$ cat src/rtl/uart_tx_frame_gen_if.sv
// Word handshake between the TX FIFO read side and the UART frame generator.
// The master offers P_DATA with DATA_VALID; the slave accepts when DATA_READY is high.
interface uart_tx_frame_gen_if #(
    parameter int unsigned DATA_WIDTH = 8
);
    logic [DATA_WIDTH-1:0] P_DATA;
    logic                  DATA_VALID;
    logic                  DATA_READY;

    modport master (
        output P_DATA,
        output DATA_VALID,
        input  DATA_READY
    );

    modport slave (
        input  P_DATA,
        input  DATA_VALID,
        output DATA_READY
    );
endinterface

$ cat src/rtl/uart_tx_frame_gen.sv
// Parametrised UART transmitter with a one-word holding register, internal baud prescaler,
// four parity modes and 1/2 stop bits; back-to-back words leave no idle gap on the line.
module uart_tx_frame_gen #(
    parameter int unsigned DATA_WIDTH     = 8,
    parameter int unsigned PRESCALE_WIDTH = 8
) (
    input  logic                      CLK,
    input  logic                      RST,
    uart_tx_frame_gen_if.slave        data_if,
    input  logic                      PAR_EN,
    input  logic [1:0]                PAR_MODE,
    input  logic                      STOP2,
    input  logic [PRESCALE_WIDTH-1:0] PRESCALE,
    output logic                      TX_OUT,
    output logic                      BUSY,
    output logic                      FRAME_DONE
);

    localparam int unsigned IdxWidth = (DATA_WIDTH > 1) ? $clog2(DATA_WIDTH) : 1;

    typedef enum logic [2:0] {
        StIdle,
        StStart,
        StData,
        StParity,
        StStop1,
        StStop2
    } state_e;

    state_e                    state_q;
    logic [DATA_WIDTH-1:0]     hold_q;
    logic                      hold_full_q;
    logic [DATA_WIDTH-1:0]     shift_q;
    logic                      par_bit_q;
    logic                      par_en_q;
    logic                      stop2_q;
    logic [PRESCALE_WIDTH-1:0] period_q;
    logic [PRESCALE_WIDTH-1:0] cnt_q;
    logic [IdxWidth-1:0]       idx_q;
    logic                      tx_q;
    logic                      busy_q;
    logic                      done_q;

    logic                      bit_end;
    logic                      frame_end;
    logic                      start_frame;
    logic                      accept;
    logic                      last_idx;
    logic                      par_in;
    logic [PRESCALE_WIDTH-1:0] period_in;
    logic [DATA_WIDTH-1:0]     shift_next;

    always_comb begin
        bit_end     = (cnt_q == period_q - PRESCALE_WIDTH'(1));
        frame_end   = bit_end & (((state_q == StStop1) & ~stop2_q) | (state_q == StStop2));
        // A pending word starts straight out of idle or off the final stop bit.
        start_frame = hold_full_q & ((state_q == StIdle) | frame_end);
        accept      = data_if.DATA_VALID & ~hold_full_q;
        last_idx    = (idx_q == IdxWidth'(DATA_WIDTH - 1));
        period_in   = (PRESCALE == '0) ? PRESCALE_WIDTH'(1) : PRESCALE;
        shift_next  = shift_q >> 1;
        par_in      = 1'b0;
        unique case (PAR_MODE)
            2'b00: par_in = ^hold_q;
            2'b01: par_in = ~^hold_q;
            2'b10: par_in = 1'b1;
            2'b11: par_in = 1'b0;
        endcase
    end

    assign data_if.DATA_READY = ~hold_full_q;
    assign TX_OUT             = tx_q;
    assign BUSY               = busy_q;
    assign FRAME_DONE         = done_q;

    always_ff @(posedge CLK) begin
        if (RST) begin
            state_q     <= StIdle;
            hold_q      <= '0;
            hold_full_q <= 1'b0;
            shift_q     <= '0;
            par_bit_q   <= 1'b0;
            par_en_q    <= 1'b0;
            stop2_q     <= 1'b0;
            period_q    <= '0;
            cnt_q       <= '0;
            idx_q       <= '0;
            tx_q        <= 1'b1;
            busy_q      <= 1'b0;
            done_q      <= 1'b0;
        end else begin
            done_q <= frame_end;

            if (accept) begin
                hold_q      <= data_if.P_DATA;
                hold_full_q <= 1'b1;
            end else if (start_frame) begin
                hold_full_q <= 1'b0;
            end

            cnt_q <= (state_q == StIdle || bit_end) ? '0 : cnt_q + PRESCALE_WIDTH'(1);

            unique case (state_q)
                StIdle: begin
                    tx_q <= 1'b1;
                end
                StStart: begin
                    if (bit_end) begin
                        state_q <= StData;
                        tx_q    <= shift_q[0];
                        idx_q   <= '0;
                    end
                end
                StData: begin
                    if (bit_end) begin
                        if (!last_idx) begin
                            idx_q   <= idx_q + IdxWidth'(1);
                            shift_q <= shift_next;
                            tx_q    <= shift_next[0];
                        end else if (par_en_q) begin
                            state_q <= StParity;
                            tx_q    <= par_bit_q;
                        end else begin
                            state_q <= StStop1;
                            tx_q    <= 1'b1;
                        end
                    end
                end
                StParity: begin
                    if (bit_end) begin
                        state_q <= StStop1;
                        tx_q    <= 1'b1;
                    end
                end
                StStop1: begin
                    if (bit_end) begin
                        if (stop2_q) begin
                            state_q <= StStop2;
                        end else begin
                            state_q <= StIdle;
                            busy_q  <= 1'b0;
                        end
                    end
                end
                StStop2: begin
                    if (bit_end) begin
                        state_q <= StIdle;
                        busy_q  <= 1'b0;
                    end
                end
                default: begin
                    state_q <= StIdle;
                    tx_q    <= 1'b1;
                    busy_q  <= 1'b0;
                end
            endcase

            // Overrides the idle/stop transitions above when a word is waiting.
            if (start_frame) begin
                state_q   <= StStart;
                tx_q      <= 1'b0;
                busy_q    <= 1'b1;
                cnt_q     <= '0;
                shift_q   <= hold_q;
                par_bit_q <= par_in;
                par_en_q  <= PAR_EN;
                stop2_q   <= STOP2;
                period_q  <= period_in;
            end
        end
    end

endmodule

$ cat src/flat_wrapper.sv
// flat-port wrapper written by rule: the top's interface ports become plain ports
module uart_tx_frame_gen_flat 
#(
    parameter int unsigned DATA_WIDTH     = 8,
    parameter int unsigned PRESCALE_WIDTH = 8
)
  (CLK, RST, PAR_EN, PAR_MODE, STOP2, PRESCALE, TX_OUT, BUSY, FRAME_DONE, data_if_P_DATA, data_if_DATA_VALID, data_if_DATA_READY);
  uart_tx_frame_gen_if #(.DATA_WIDTH(DATA_WIDTH)) data_if_i ();
  input  logic CLK;
  input  logic RST;
  input  logic PAR_EN;
  input  logic [1:0] PAR_MODE;
  input  logic STOP2;
  input  logic [PRESCALE_WIDTH-1:0] PRESCALE;
  output logic TX_OUT;
  output logic BUSY;
  output logic FRAME_DONE;
  input wire logic [$bits(data_if_i.P_DATA)-1:0] data_if_P_DATA;
  input wire logic [$bits(data_if_i.DATA_VALID)-1:0] data_if_DATA_VALID;
  output wire logic [$bits(data_if_i.DATA_READY)-1:0] data_if_DATA_READY;
  assign data_if_i.P_DATA = data_if_P_DATA;
  assign data_if_i.DATA_VALID = data_if_DATA_VALID;
  assign data_if_DATA_READY = data_if_i.DATA_READY;
  uart_tx_frame_gen #(.DATA_WIDTH(DATA_WIDTH), .PRESCALE_WIDTH(PRESCALE_WIDTH)) u_core (.CLK(CLK), .RST(RST), .data_if(data_if_i), .PAR_EN(PAR_EN), .PAR_MODE(PAR_MODE), .STOP2(STOP2), .PRESCALE(PRESCALE), .TX_OUT(TX_OUT), .BUSY(BUSY), .FRAME_DONE(FRAME_DONE));
endmodule
$ cat config.mk
export PLATFORM = asap7
export DESIGN_NAME = uart_tx_frame_gen_flat
export DESIGN_NICKNAME = d
export VERILOG_FILES = /design/src/rtl/uart_tx_frame_gen_if.sv /design/src/rtl/uart_tx_frame_gen.sv /design/src/flat_wrapper.sv
export SDC_FILE = /design/constraint.sdc
export NUM_CORES = 1
export LEC_CHECK = 0
export BUFFER_PORTS_ARGS = -buffer_cell BUFx2_ASAP7_75t_R
export CAP_MARGIN = 40
export CORE_UTILIZATION = 40
export CORNER = BC
export CTS_CLUSTER_SIZE = 10
export DETAILED_ROUTE_END_ITERATION = 7
export PLACE_DENSITY_LB_ADDON = 0.25
export SLEW_MARGIN = 20
export SYNTH_ARGS = -nofsm -noshare
export SYNTH_HDL_FRONTEND = slang
export SYNTH_SLANG_ARGS = --single-unit
export TNS_END_PERCENT = 30
$ cat constraint.sdc
# times in ps, capacitances in fF
create_clock -name CLK -period 710 [get_ports CLK]
set_input_delay 142 -clock CLK [delete_from_list [all_inputs] [get_ports CLK]]
set_output_delay 142 -clock CLK [all_outputs]
set_load 1 [all_outputs]
### Word level (Yosys, flattened, before mapping)

Cells that the tools add are included.

* bits in registers: 45
* input bits: 23
* output and inout port bits: 4
* word-level logic and storage cells: 107

* add/subtract/negate cells: 3
* equality and inequality tests: 28
* mux-type cells: 33
* bitwise logic cells: 9
* reduce and logical (&&, ||, !) cells: 20

Operators by type and width (count)
* two-way mux 8 bit: 5
* two-way mux 3 bit: 10
* != test 2 x 1 -> 1 bit, second input constant: 10
* != test 3 x 1 -> 1 bit, second input constant: 6
* one-hot mux 3 bit (6 select lines): 1
* AND reduction 7 bit: 2
* two-way mux 1 bit: 13
* AND reduction 4 bit: 3
* equality test 3 bit, second input constant: 3
* adder 8 x 1 -> 8 bit, second input constant: 1
* equality test 8 bit: 1
* zero test 8 bit: 1
* one-hot mux 1 bit (4 select lines): 2
* nonzero test 2 bit: 4
* XNOR reduction 8 bit: 1
* XOR reduction 8 bit: 1
* subtractor 8 x 1 -> 8 bit, second input constant: 1
* equality test 3 x 2 -> 1 bit, second input constant: 2
* one-hot mux 3 bit (2 select lines): 1
* AND 1 bit: 4
* equality test 2 bit, second input constant: 2
* OR reduction 2 bit: 2
* OR reduction 4 bit: 1
* adder 3 x 1 -> 3 bit, second input constant: 1
* other kinds (12): 15

### Logic depth before layout (Yosys ltp)

Gate-level depths: netlist of the first run.

* word-level depth: 8
* depth in mapped cells: 8
* mapped depth without buffers: 7

### Least setup slack after synthesis of the first run

No wires, ideal clock.

* path kind: input to register
* start point: input port RST
* end point: register u_core.hold_q[4]
* data arrival time: 246.0 ps
* path slack: 454.0 ps
* cell stages on the path: 5
* path through: BUFx2 INVx1 BUFx2 BUFx2 OA211x2

RTL lines
* start: declaration: line flat_wrapper.sv:10 `input logic RST;`
* end signal: assignment: line uart_tx_frame_gen.sv:95 `hold_q <= data_if.P_DATA;`
* end: declaration: line uart_tx_frame_gen.sv:31 `logic [DATA_WIDTH-1:0] hold_q;`

No word-level cell between the ends.

### Worst setup path after layout of the first run

* start point: register u_core.period_q[2]
* end point: register u_core.shift_q[0]

* word-level cells in the longest chain between the ends: 7

RTL lines
* start: declaration: line uart_tx_frame_gen.sv:37 `logic [PRESCALE_WIDTH-1:0] period_q;`
* start signal: assignment: line uart_tx_frame_gen.sv:168 `period_q <= period_in;`
* subtractor 8 x 1 -> 8 bit (*): line uart_tx_frame_gen.sv:54 `bit_end = (cnt_q == period_q - PRESCALE_WIDTH'(1));`
* equality test 8 bit (*): line uart_tx_frame_gen.sv:54
* AND 1 bit: line uart_tx_frame_gen.sv:55 `frame_end = bit_end & (((state_q == StStop1) & ~stop2_q) | (state_q == StStop2));`
* OR 1 bit: line uart_tx_frame_gen.sv:57 `start_frame = hold_full_q & ((state_q == StIdle) | frame_end);`
* AND 1 bit: line uart_tx_frame_gen.sv:57
* != test 2 x 1 -> 1 bit (no source line) or nonzero test 2 bit (tied branches)
* AND reduction 3 bit (no source line)
* end signal: assignment: line uart_tx_frame_gen.sv:118 `shift_q <= shift_next;`
* end signal: assignment: line uart_tx_frame_gen.sv:164 `shift_q <= hold_q;`
* end: declaration: line uart_tx_frame_gen.sv:33 `logic [DATA_WIDTH-1:0] shift_q;`

Every way passes the cells marked *; elsewhere a longest branch is shown, timed or not.
A chain may end at the register's enable or synchronous reset.

==> flow_summary.yaml, run 1 <==
outcome:
  status: "finished clean"
setup_path:
  cp_num_buf_inv: 0
  critical_path_class: "reg2reg"
  cp_data_required_time_ps: 743
  worstSetupEndpointType: "flip-flop"
  crit_chain: "AND4x2 -> AOI221x1 -> OR3x2 -> OA211x2 -> NAND2x1 -> OR2x2 -> AO32x1"
  crit_slowest_cell: "NAND2x1"
  cpPeakStageDelay_ps: 57
  cp-start-kind: "flip-flop"
  cp-endpoint: "u_core.shift_q[0]"
  r2r_end: "u_core.shift_q[0]"
  critPathTopFamily: "simple AND/OR/NAND/NOR gates"
  r2r_start: "u_core.period_q[2]"
  r2r_slack_ps: 415
  startpoint: "u_core.period_q[2]"
  rr_worst_depth: 7
  cp.depth: 7
  cp_max_fo: 17
  arrival_ps: 328
place:
  dp_slack_ps: 394
  dp.final_hpwl_um: 427
  dpl.cell_count: 349
  gp_congestion: 0.534
  port_buffers: 26
die:
  die_w_um: 11.4
  io_pins: 27
  start_util: 0.412
  dieHeight_um: 11.4
  rows: 34
  core_um2: 85.8
  die-area_um2: 130
layout:
  num_antenna_cells: 0
  drive_gt1_frac: 0.405
  nets: 311
  syn2layout_area_growth_pct: 11.7
  finish.utilization: 0.460
  instances_no_fill: 357
cts:
  htreeDepth: 2
  cts.reportedPaths.clkPinSlew_ps: 33
  cts_buffers: 5
  ctsResizeCount: 0
  cts_sinks: 45
  clkLatencyLatePin_ps: 43
  post-cts-setup-buffer-count: 0
  cts_tree: "done"
  cts_hold_buffers: 0
  cts_root_buf: "BUFx2"
  clockBufferDepth: 2
sta:
  hold_violations: 0
  final.setup.tns_ps: 0
  final_max_slew_viol_count: 0
  setup_slack_ps: 415
  clock_skew_ps: 5.38
  max_slew_margin: 0.599
  setup_violations: 0
  period_needed_ps: 295
  rsz0062_at_grt: "no"
  max_freq_mhz: 3390
  tightestPinTransition_ps: 128
  fin_crit_sh: 0.415
logic_synthesis:
  synthTopCellsByArea: "DFFHQNx1 37%, OA211x2 8.6%, NAND2x1 7.7%"
  syn_area_um2: 35.4
  yosys.area.top_type: "DFFHQNx1"
  synth_top_area_share: 0.371
  syn_inst: 267
  syn-num-nets: 290
  yosysWarnings: 1
  ys_ff_latch: 45
  yosysSeqAreaShare: 0.371
  syn_area_per_cell_um2: 0.132
  yosysUniqueCellTypes: 32
drt:
  top_layer_used: "M5"
  m3WireLength_um: 252
  post_drt_via_cell_ratio: 6.71
  routedWlPerCell_um: 1.61
  ant_nets: 0
  drt-pass1-iter-count: 2
  m2_length_um: 262
  drt_wl_total_um: 576
  drc: 0
  num_vias: 2397
  first_iter_violations: 66
  m4_length_um: 45
power:
  power_density_nw_per_um2: 5710
  irDropWorstVdd_mv: 1.41
  p_leak_nw: 25.1
  p_total_mw: 0.225
grt:
  grt_first_pass_wirelength_um: 975
  grt_pass1_vias: 2198
  grt-ovfl-total: 0
  grt_use_total: 0.0553
  grt_max_degree: 31
job:
  cap_violations: 0
hold_path:
  min_path_type: "reg2reg"
==> worst min-delay path by stage <==
stage,from,endpoint,slack (ps),depth (start not counted)
global placement,u_core.idx_q[2],u_core.idx_q[2],46,2
global route,u_core.idx_q[2],u_core.idx_q[2],49,2
finish,u_core.BUSY,u_core.BUSY,48,2
CTS,u_core.BUSY,u_core.BUSY,48,2
detailed placement,u_core.idx_q[2],u_core.idx_q[2],46,2
floorplan,u_core.idx_q[2],u_core.idx_q[2],44,2
==> registers in the layout, indices dropped and copies added (netlist names) <==
name                flops
u_core.par_bit_q        1
u_core.idx_q            3
u_core.state_q          3
u_core.hold_q           8
u_core.period_q         8
u_core.par_en_q         1
u_core.FRAME_DONE       1
u_core.shift_q          8
u_core.stop2_q          1
u_core.BUSY             1
u_core.hold_full_q      1
u_core.TX_OUT           1
u_core.cnt_q            8
==> cell usage in the layout, fill, tap and decap left out, types with 2 or more instances in the layout <==
cell / instances
AND2x2: 9
AND3x1: 18
AND4x1: 4
AND5x1: 3
AO21x1: 7
AO22x1: 3
AO32x1: 3
AOI21x1: 3
BUFx12: 2
BUFx2: 31
DFFHQNx1: 45
INVx1: 23
NAND2x1: 31
NOR2x1: 6
OA211x2: 26
OA21x2: 15
OAI21x1: 5
OAI22x1: 6
OR2x2: 9
OR3x1: 9
XNOR2x2: 13
XOR2x2: 6
==> area by class of cell <==
class / count / area (µm²)
fillers: 420 / 46.3
clock buffers: 6 / 0.598
inverters: 23 / 1.01
well taps: 68 / 1.98
multi-input cells: 185 / 20.0
repair buffers: 28 / 2.33
flip-flops and latches: 45 / 13.1
clock inverters: 2 / 0.394
==> tightest hold or removal path: stages (launching register included) <==
cell      delay (ps)
DFFHQNx1          42
AO21x1            14
AOI21x1            6
==> where the power goes <==
group          switching, mW  total [mW]  internal (mW)
sequential           0.00705       0.111          0.104
combinational         0.0242      0.0580         0.0338
clock                 0.0346      0.0562         0.0216
total                 0.0659       0.225          0.159
==> Yosys cell counts <==
| library cell | instances |
|---|---|
| AND2x2 | 9 |
| AND5x1 | 3 |
| AOI21x1 | 3 |
| XOR2x2 | 6 |
| OAI22x1 | 6 |
| OR4x1 | 1 |
| AOI221x1 | 1 |
| DFFHQNx1 | 45 |
| BUFx6f | 2 |
| OA211x2 | 26 |
| OR2x2 | 9 |
| AND4x1 | 4 |
| NAND2x1 | 31 |
| BUFx2 | 11 |
| OR3x2 | 1 |
| AO32x1 | 3 |
| NOR2x1 | 6 |
| NAND3x1 | 1 |
| NOR3x1 | 1 |
| AOI22x1 | 1 |
| OAI21x1 | 5 |
| OA21x2 | 15 |
| OR3x1 | 9 |
| AO222x2 | 1 |
| AO21x1 | 7 |
| BUFx3 | 1 |
| XNOR2x2 | 13 |
| AOI211x1 | 1 |
| AO22x1 | 3 |
| INVx1 | 23 |
| AND3x1 | 18 |
| AND4x2 | 1 |
==> cells by family (layout without fill, tap and decap cells) <==
logic type,after synthesis,in the layout,share of synthesized area
AND/OR/NAND/NOR,94,94,0.242
AO/OA/AOI/OAI,72,72,0.238
flip-flops,45,45,0.371
buffers and inverters,37,59,0.0619
XOR/XNOR,19,19,0.0862
==> routing by layer <==
layer	track usage	vias up
M6	0	0
M2	0.135	1292
M5	0.0174	0
M3	0.100	114
M4	0.0186	15
M7	0	-
M1	-	976
==> stage by stage <==
stage               instance area [µm²]  hold slack, ps
floorplan                          35.4            44.0
global placement                   38.1            46.2
detailed placement                 38.5            45.8
CTS                                39.5            48.2
global route                       39.5            49.2
finish                             39.5            48.3
No activity file was read; power rests on OpenSTA's default activity.
==> run 2: changes to the inputs <==
==> constraint.sdc (replaced) <==
# times in ps, capacitances in fF
create_clock -name CLK -period 251 [get_ports CLK]
set_input_delay 50.2 -clock CLK [delete_from_list [all_inputs] [get_ports CLK]]
set_output_delay 50.2 -clock CLK [all_outputs]
set_load 1 [all_outputs]
==> flow_summary.yaml, run 2 (same netlist as run 1, synthesis figures left out) <==
sta:
  rsz0062_at_grt: "no"
  tightestPinTransition_ps: 111
  hold_violations: 0
  setup_violations: 0
  max_freq_mhz: 4080
  final.setup.tns_ps: 0
  period_needed_ps: 245
  max_slew_margin: 0.653
  final_max_slew_viol_count: 0
  clock_skew_ps: 4.11
  fin_crit_sh: 0.976
  hold_slack_ps: 22.1
  setup_slack_ps: 6.01
setup_path:
  r2r_end: "u_core.state_q[0]"
  r2r_slack_ps: 6
  cp-endpoint: "u_core.state_q[0]"
  r2r_start: "u_core.period_q[0]"
  cp_max_fo: 6
  arrival_ps: 275
  worstSetupEndpointType: "flip-flop"
  rr_worst_depth: 8
  critical_path_class: "reg2reg"
  cp_data_required_time_ps: 281
  cp-start-kind: "flip-flop"
  startpoint: "u_core.period_q[0]"
job:
  cap_violations: 0
grt:
  grt_use_total: 0.0573
  grt_max_degree: 27
  grt-ovfl-total: 0
  grt_pass1_vias: 2255
  grt_first_pass_wirelength_um: 1000
drt:
  post_drt_via_cell_ratio: 6.39
  ant_nets: 0
  drt_wl_total_um: 607
  num_vias: 2384
  drc: 0
  m3WireLength_um: 288
  m4_length_um: 37
  routedWlPerCell_um: 1.63
  m2_length_um: 268
  first_iter_violations: 53
  drt-pass1-iter-count: 3
cts:
  cts_tree: "done"
  clkLatencyLatePin_ps: 41
  cts.reportedPaths.clkPinSlew_ps: 31
  htreeDepth: 2
  cts_sinks: 45
  clockBufferDepth: 2
  cts_buffers: 5
  cts_root_buf: "BUFx2"
  cts_hold_buffers: 0
layout:
  syn2layout_area_growth_pct: 15.0
  layout_common_cells: "45 x DFFHQNx1, 31 x NAND2x1, 31 x BUFx2"
  finish.utilization: 0.474
  nets: 327
  final_common_cell: "DFFHQNx1"
  drive_gt1_frac: 0.436
  num_antenna_cells: 0
power:
  power_density_nw_per_um2: 15800
  p_leak_nw: 26.9
  p_total_mw: 0.643
  irDropWorstVdd_mv: 4.21
die:
  start_util: 0.412
  die-area_um2: 130
  dieHeight_um: 11.4
  io_pins: 27
  die_w_um: 11.4
  rows: 34
  core_um2: 85.8
place:
  port_buffers: 26
  dp_slack_ps: 2.70
  gp_congestion: 0.538
  dp.final_hpwl_um: 449
hold_path:
  min_path_type: "in2reg"
outcome:
  status: "finished clean"
## run 2: worst min-delay path by stage
stage,start,to,slack [ps],depth (start not counted)
finish,RST,u_core.idx_q[2],22,2
global route,RST,u_core.idx_q[1],20,2
CTS,RST,u_core.idx_q[2],21,2
detailed placement,u_core.idx_q[2],u_core.idx_q[2],46,2
global placement,u_core.BUSY,u_core.BUSY,46,2
floorplan,u_core.idx_q[2],u_core.idx_q[2],44,2
## run 2: through the flow
stage               cell area (µm²)  instances
floorplan                      35.4        267
global placement               39.7        363
detailed placement             39.7        363
CTS                            40.4        371
global route                   40.7        373
finish                         40.7        373
## run 2: layout make-up
| type | count | area (µm²) |
|---|---|---|
| Sequential cell | 45 | 13.1 |
| Clock buffer | 6 | 0.598 |
| Timing Repair Buffer | 44 | 3.76 |
| Tap cell | 68 | 1.98 |
| Clock inverter | 2 | 0.146 |
| Multi-Input combinational cell | 185 | 20.0 |
| Fill cell | 458 | 45.1 |
| Inverter | 23 | 1.01 |
## run 2: worst max-delay path, stage by stage (launching register included)
cell and delay (ps):
DFFHQNx1 47, AND4x2 36, AOI221x1 18, OR3x2 29, OA211x2 30, BUFx6f 16, OA211x2 21, OA211x2 26
AOI211x1 10
## run 2: layer usage
metal  part of all wire  vias to the layer above  GRT usage
M6                    0                        0          0
M3                 0.47                       79      0.112
M2                 0.44                     1283      0.133
M7                    0                        -          0
M1                    -                     1008          -
M5                0.021                        0     0.0146
M4                0.061                       14     0.0192
## run 2: what timing repair did
item / 4_1_cts / 5_1_grt
resized for setup: 0 / 3
endpoints found under the setup margin: 0 / 10
setup buffers: 0 / 2
## run 2: report_power, final
part	internal, mW	switching (mW)	total (mW)	leakage, nW
clock network	0.0590	0.0924	0.151	0.544
logic	0.105	0.0745	0.179	19.0
registers	0.294	0.0176	0.312	7.31
==> run 3: changes to the inputs <==
--- a/config.mk
+++ b/config.mk
@@ -12,6 +12,7 @@
 export CTS_CLUSTER_SIZE = 10
 export DETAILED_ROUTE_END_ITERATION = 7
 export PLACE_DENSITY_LB_ADDON = 0.25
+export REMOVE_ABC_BUFFERS = 1
 export SLEW_MARGIN = 20
 export SYNTH_ARGS = -nofsm -noshare
 export SYNTH_HDL_FRONTEND = slang
==> constraint.sdc (replaced) <==
# times in ps, capacitances in fF
create_clock -name CLK -period 310 [get_ports CLK]
set_input_delay 62 -clock CLK [delete_from_list [all_inputs] [get_ports CLK]]
set_output_delay 62 -clock CLK [all_outputs]
set_load 1 [all_outputs]
==> flow_summary.yaml, run 3 (same netlist as run 1, synthesis figures left out) <==
layout:
  final_area_um2: 39.5
  layout_common_cells: "45 x DFFHQNx1, 31 x NAND2x1, 31 x BUFx2"
  nets: 314
  num_antenna_cells: 0
  drive_gt1_frac: 0.409
  syn2layout_area_growth_pct: 11.6
  final_common_cell: "DFFHQNx1"
die:
  rows: 34
  die_w_um: 11.4
  io_pins: 27
  dieHeight_um: 11.4
  die-area_um2: 130
  core_um2: 85.8
  start_util: 0.412
grt:
  grt-ovfl-total: 0
  grt_pass1_vias: 2318
  grt_max_degree: 30
  grt_use_total: 0.0591
  grt_first_pass_wirelength_um: 1040
drt:
  first_iter_violations: 82
  m3WireLength_um: 288
  m2_length_um: 260
  routedWlPerCell_um: 1.70
  num_vias: 2412
  m4_length_um: 42
  drt_wl_total_um: 612
  ant_nets: 0
  post_drt_via_cell_ratio: 6.72
  drc: 0
  drt-pass1-iter-count: 4
setup_path:
  startpoint: "u_core.period_q[2]"
  r2r_start: "u_core.period_q[2]"
  arrival_ps: 303
  worstSetupEndpointType: "flip-flop"
  rr_worst_depth: 8
  cp-endpoint: "u_core.shift_q[0]"
  r2r_end: "u_core.shift_q[0]"
  r2r_slack_ps: 39
  cp-start-kind: "flip-flop"
  cp_max_fo: 17
  critical_path_class: "reg2reg"
  cp_data_required_time_ps: 343
sta:
  final.setup.tns_ps: 0
  fin_crit_sh: 0.873
  hold_violations: 0
  clock_skew_ps: 4.62
  rsz0062_at_grt: "no"
  tightestPinTransition_ps: 109
  max_slew_margin: 0.659
  max_freq_mhz: 3700
  final_max_slew_viol_count: 0
  period_needed_ps: 271
  setup_violations: 0
power:
  p_seq_frac: 0.480
  power_density_nw_per_um2: 13400
  power.switching_mw: 0.149
  irDropWorstVdd_mv: 3.05
  combPwrFrac: 0.247
  p_int_mw: 0.381
  clockPowerShare: 0.274
  swShare: 0.281
  p_leak_nw: 25.2
  p_total_mw: 0.530
cts:
  cts_hold_buffers: 0
  cts.reportedPaths.clkPinSlew_ps: 33
  clkLatencyLatePin_ps: 43
  post-cts-setup-buffer-count: 0
  cts_root_buf: "BUFx2"
  cts_buffers: 5
  ctsResizeCount: 0
  cts_tree: "done"
  cts_sinks: 45
  clockBufferDepth: 2
  htreeDepth: 2
place:
  dp.final_hpwl_um: 441
  gp_congestion: 0.549
  port_buffers: 26
  place_area_um2: 38.5
hold_path:
  min_delay_path_depth: 2
  min_path_type: "in2reg"
job:
  cap_violations: 0
outcome:
  status: "finished clean"
==> run 3: changes by cell type in the layout (fill, tap and decap cells not counted), sizes merged <==
cell | previous run | this run
BUF | 50 | 37
INV | 25 | 24
==> run 3: cell type report <==
class                   instances  area (µm²)
flip-flops and latches         45        13.1
inverters                      23        1.01
repair buffers                 31        2.39
well taps                      68        1.98
fillers                       448        46.3
clock inverters                 1       0.102
clock buffers                   6       0.802
multi-input cells             185        20.0
==> run 3: stage by stage <==
step / hold slack (ps) / utilization / worst slack [ps] / std cells
4_1_cts: 32.7 / 0.460 / 40.8 / 359
2_1_floorplan: 43.7 / - / 3.83 / 253
3_3_place_gp: 45.7 / 0.450 / 46.1 / 352
3_5_place_dp: 45.5 / 0.450 / 43.0 / 352
5_1_grt: 31.9 / 0.460 / 26.5 / 359
6_report: 32.8 / 0.460 / 39.4 / 359
==> run 3: how the worst min path moves through the flow <==
stage / startpoint / endpoint / slack, ps
after floorplan: u_core.idx_q[2] / u_core.idx_q[2] / 44
after global placement: u_core.BUSY / u_core.BUSY / 46
after detailed placement: u_core.idx_q[2] / u_core.idx_q[2] / 45
after CTS: RST / u_core.idx_q[1] / 33
after global routing: data_if_DATA_VALID / u_core.hold_full_q / 32
final: RST / u_core.idx_q[2] / 33
==> run 3: worst max-delay path, stage by stage, from the launching register on <==
cell,delay (ps)
DFFHQNx1,52
AND4x2,38
AOI221x1,18
OR3x2,30
OA211x2,39
NAND2x1,15
BUFx3,27
OR2x2,20
AO32x1,17
==> run 3: metal layers <==
layer	global-route usage	share of wire
M2	0.137	0.42
M3	0.112	0.47
M4	0.0207	0.069
M5	0.0187	0.033
M6	0	0
M7	0	0
==> run 3: power groups by stage <==
stage	registers [mW]	logic, mW	clock network (mW)
3_3_place_gp	0.263	0.131	0
2_1_floorplan	0.261	0.112	0
6_report	0.254	0.131	0.145
5_1_grt	0.256	0.137	0.154
3_5_place_dp	0.263	0.131	0
4_1_cts	0.255	0.131	0.147
